==> src/rtl/ser_word_pkg.sv <==
// ser_word_pkg: shared FSM state type and default word width for the serial word loader.
package ser_word_pkg;
    localparam int W_DEFAULT = 16;
    typedef enum logic [1:0] {IDLE, SHIFT, LOAD} state_t;
endpackage

==> src/rtl/ser_word_loader.sv <==
// ser_word_loader: assembles MSB-first serial bits into a W-bit word and strobes it into a downstream register.
module ser_word_loader
    import ser_word_pkg::*;
#(
    parameter int W = W_DEFAULT
) (
    input  logic         clk50m,
    input  logic         rst_n,
    input  logic         sdi,
    input  logic         sdi_valid,
    input  logic         frame,
    output logic [W-1:0] d,
    output logic         load,
    output logic         en,
    output logic         busy,
    output logic         frame_err,
    output logic [7:0]   word_cnt
);
    localparam int CW = $clog2(W + 1);
    localparam logic [CW-1:0] LAST = CW'(W);
    state_t state, state_nx;
    logic [W-1:0] shift, shift_nx, d_nx;
    logic [CW-1:0] cnt, cnt_nx, cnt_inc;
    logic err_nx;
    assign load = state == LOAD;
    assign en = state == LOAD;
    assign busy = state != IDLE;
    // IDLE and LOAD both start a fresh word, so only SHIFT carries the count forward
    always_comb begin
        state_nx = state;
        shift_nx = shift;
        d_nx = d;
        cnt_nx = cnt;
        err_nx = 1'b0;
        cnt_inc = (state == SHIFT ? cnt : '0) + 1'b1;
        if (!frame) begin
            state_nx = IDLE;
            cnt_nx = '0;
            err_nx = (state == SHIFT) && (cnt != '0);
        end else if (sdi_valid) begin
            shift_nx = {shift[W-2:0], sdi};
            state_nx = cnt_inc == LAST ? LOAD : SHIFT;
            cnt_nx = cnt_inc == LAST ? '0 : cnt_inc;
            d_nx = cnt_inc == LAST ? shift_nx : d;
        end else begin
            state_nx = SHIFT;
            cnt_nx = state == SHIFT ? cnt : '0;
        end
    end
    always_ff @(posedge clk50m or negedge rst_n) begin
        if (!rst_n) begin
            state <= IDLE;
            shift <= '0;
            d <= '0;
            cnt <= '0;
            frame_err <= 1'b0;
            word_cnt <= '0;
        end else begin
            state <= state_nx;
            shift <= shift_nx;
            d <= d_nx;
            cnt <= cnt_nx;
            frame_err <= err_nx;
            if (state == LOAD) word_cnt <= word_cnt + 8'd1;
        end
    end
endmodule

==> config.mk <==
export PLATFORM = ihp-sg13g2
export DESIGN_NAME = ser_word_loader
export DESIGN_NICKNAME = d
export VERILOG_FILES = /design/src/rtl/ser_word_pkg.sv /design/src/rtl/ser_word_loader.sv
export SDC_FILE = /design/constraint.sdc
export NUM_CORES = 1
export LEC_CHECK = 0
export BUFFER_PORTS_ARGS = -buffer_cell sg13g2_buf_2
export CORE_MARGIN = 24
export CORE_UTILIZATION = 45
export CTS_BUF_LIST = sg13g2_buf_16
export DETAILED_ROUTE_END_ITERATION = 6
export PLACE_DENSITY = 0.68
export SETUP_SLACK_MARGIN = 0.3
export SKIP_CTS_REPAIR_TIMING = 1
export SYNTH_ARGS = -nofsm -noshare
export SYNTH_HDL_FRONTEND = slang
export SYNTH_SLANG_ARGS = --single-unit
==> constraint.sdc <==
create_clock -name clk50m -period 2.5 [get_ports clk50m]
set_clock_uncertainty 0.15 [all_clocks]
set_input_delay 0.25 -clock clk50m [delete_from_list [all_inputs] [get_ports clk50m]]
set_output_delay 0.25 -clock clk50m [all_outputs]
set_load 0.005 [all_outputs]
==> summary.txt <==
Timing
  – Max-fanout violation count: 0
  – Setup WS post-layout: 1170 ps
  – WHS: 119 ps
  – Slew margin rel.: 88.2%
  – Fmax: 752 MHz
  – Tmin final: 1330 ps
  – Slew Viols, Final: 0
  – Slew @ Worst Pin: 297 ps
  – Setup TNS: 0 ps
  – Final setup viols: 0
  – Final Hold Fails: 0
  – RSZ-0062 raised after global routing: no
  – Final worst-path cycle share: 53.2%

Logic synthesis
  – Netlist cell types: 23
  – Post-synth top cells: 47 x dfrbpq_1, 31 x mux2_1, 8 x nand2_1
  – Post-synthesis compound-gate area fraction: 0%
  – Syn Nets: 132
  – Number of synthesized register bits: 47
  – Synth warn: 1
  – Mapped cell area: 3430 sq um
  – Sequential fraction of the synthesis area: 67.2%
  – Mux contribution to synthesized area: 16.4%
  – Most numerous cell in the Yosys netlist: dfrbpq_1
  – Mean Syn Cell Area: 27.0 sq um
  – Main combinational cell family by area after synthesis: multiplexers
  – Xor and xnor area share after synthesis: 5.08%
  – Synth area leader: dfrbpq_1
  – Post-Synthesis Cells: 127
  – Area contributors post-synth: dfrbpq_1 67%, mux2_1 16%, xnor2_1 2.5%
  – Top_reg_cell synth: dfrbpq_1
  – Synth top area share: 67.2%
  – Simple-gate share of the synthesized area: 8.53%

Global route
  – Overall global routing resource usage: 4.23%
  – Vias in the first global route: 1152
  – Initial antenna violation count: 0
  – Largest net degree at the start of global routing: 9
  – First-pass GRT wire length: 7930 microns
  – GR Overflow Total: 0

Place
  – Placed cell area: 3710 sq um
  – Hpwl dp: 3950 microns
  – Routability cong.: 0.493
  – Port bufs: 32
  – Worst slack, placed: 1060 ps
  – Dpl cells: 165

Final layout
  – Synth-to-Final Area Change: 20.2%
  – Fin nets: 181
  – Share of cells above drive strength 1: 25.1%
  – Fin util: 57.0%
  – FILL cells: 359
  – Post-route cell area: 4120 sq um
  – ANT cells: 0
  – Finished Layout Cells: 175

CTS
  – CTS tree: done
  – Clk sinks: 47
  – Clk pin slew, worst setup/hold paths: 20 ps
  – Max clock buf depth: 2
  – Clock latency on the worst-skew pair: 160 ps
  – Root Driver: buf_16
  – CTS buffer count: 9
  – H-tree depth: 3

Route
  – Drt pass-1 iters: 3
  – Vias post-DR: 1043
  – Routed wire per std cell: 29.6 microns
  – Routed wire length: 5190 microns
  – Antenna-violating nets left: 0
  – DR iter-0 viols: 84
  – DRC: 0
  – DR vias/cell: 5.96

Floorplan
  – Die Span X: 135 microns
  – Die Y: 135 microns
  – Ports: 33
  – Initial Utilization: 47.4%
  – Row count: 22
  – Die area: 18300 sq um
  – Num tapcells: 0
  – Core footprint: 7220 sq um

Critical path
  – WP data required: 2390 ps
  – Crit path max fanout: 8
  – Setup crit end kind: flip-flop
  – Critical path arrival: 1220 ps
  – Critical path startpoint category: flip-flop
  – CP Class: reg2reg

Power and ir drop
  – Sequential power share: 59.5%
  – Combinational share of power: 4.3%
  – Switching share of power: 14.3%
  – Tot Pwr: 2.03 mW
  – Clock share of power: 36.2%
  – Peak VDD IR: 2.10 mV
  – P_int: 1.74 mW
  – Power Density: 493 nW/um^2
  – Leak: 226 nW
  – Net Sw Power: 0.291 mW

Min path
  – Hold Crit Class: in2reg

Flow run
  – Maxcap violations: 0

Run status
  – Status: complete, no violations
routing by layer:
layer   GRT usage (%)  wire [microns]  up-vias
Metal3           7.07            2390        2
Metal1              -               -      568
Metal4              0              19        0
Metal2           10.2            2780      473
Metal5              0               0        -
area by class of cell:
type | instances | area (sq um) | area share, %
multi-input cells | 74 | 1030 | 25.0
clock inverters | 1 | 5.44 | 0.132
repair buffers | 42 | 363 | 8.81
clock buffers | 9 | 408 | 9.91
inverters | 2 | 10.9 | 0.264
flip-flops and latches | 47 | 2300 | 55.9
path summary, 6_finish.rpt:
check	start	to	slack [ps]	cells past startpoint
worst min-delay path	frame	frame_err	120	2
max in group asynchronous	rst_n	d[13]	1530	3
worst max register to register	cnt[1]	d[0]	1170	5
worst max-delay path	cnt[1]	d[0]	1170	5
worst min register to register	word_cnt[7]	word_cnt[7]	140	1
min in group asynchronous	rst_n	shift[14]	140	1
placed cells by master (no fill, tap or decap):
master,count
or2_1,1
buf_2,32
nand3_1,3
mux2_1,31
nor3_1,3
nor4_1,1
buf_16,9
and2_1,2
nor2b_2,1
nand2_2,1
nor2b_1,3
inv_1,3
nand2b_1,1
dfrbpq_1,47
nor2_1,3
nand4_1,1
and4_1,1
nand2_1,8
buf_1,10
xnor2_1,6
xor2_1,6
nor4_2,1
and3_1,1
state kept, by name (all words and copies together), names as in the netlist:
name       cells
cnt            5
shift         15
frame_err      1
state          2
d             16
word_cnt       8
cells by family (layout without fill, tap and decap cells):
kind of cell,count (synthesis),count (layout)
xor gates and xnor gates,12,12
buffers and inverters,6,54
DFF,47,47
muxes,31,31
and+or+nand+nor,31,31
critical path: stages, from the launching register on:
cell	delay [ps]
dfrbpq_1	220
nand3_1	180
nor4_2	170
nand2_2	100
buf_1	200
mux2_1	180
power groups by stage:
| stage | Combinational (mW) | Clock (mW) | Sequential, mW |
|---|---|---|---|
| 2_1_floorplan | 0.0617 | 0 | 1.20 |
| 3_3_place_gp | 0.0815 | 0 | 1.21 |
| 3_5_place_dp | 0.0871 | 0 | 1.22 |
| 4_1_cts | 0.0877 | 0.746 | 1.21 |
| 5_1_grt | 0.0955 | 0.778 | 1.22 |
| 6_report | 0.0864 | 0.735 | 1.21 |
No activity file was read; power rests on OpenSTA's default activity.
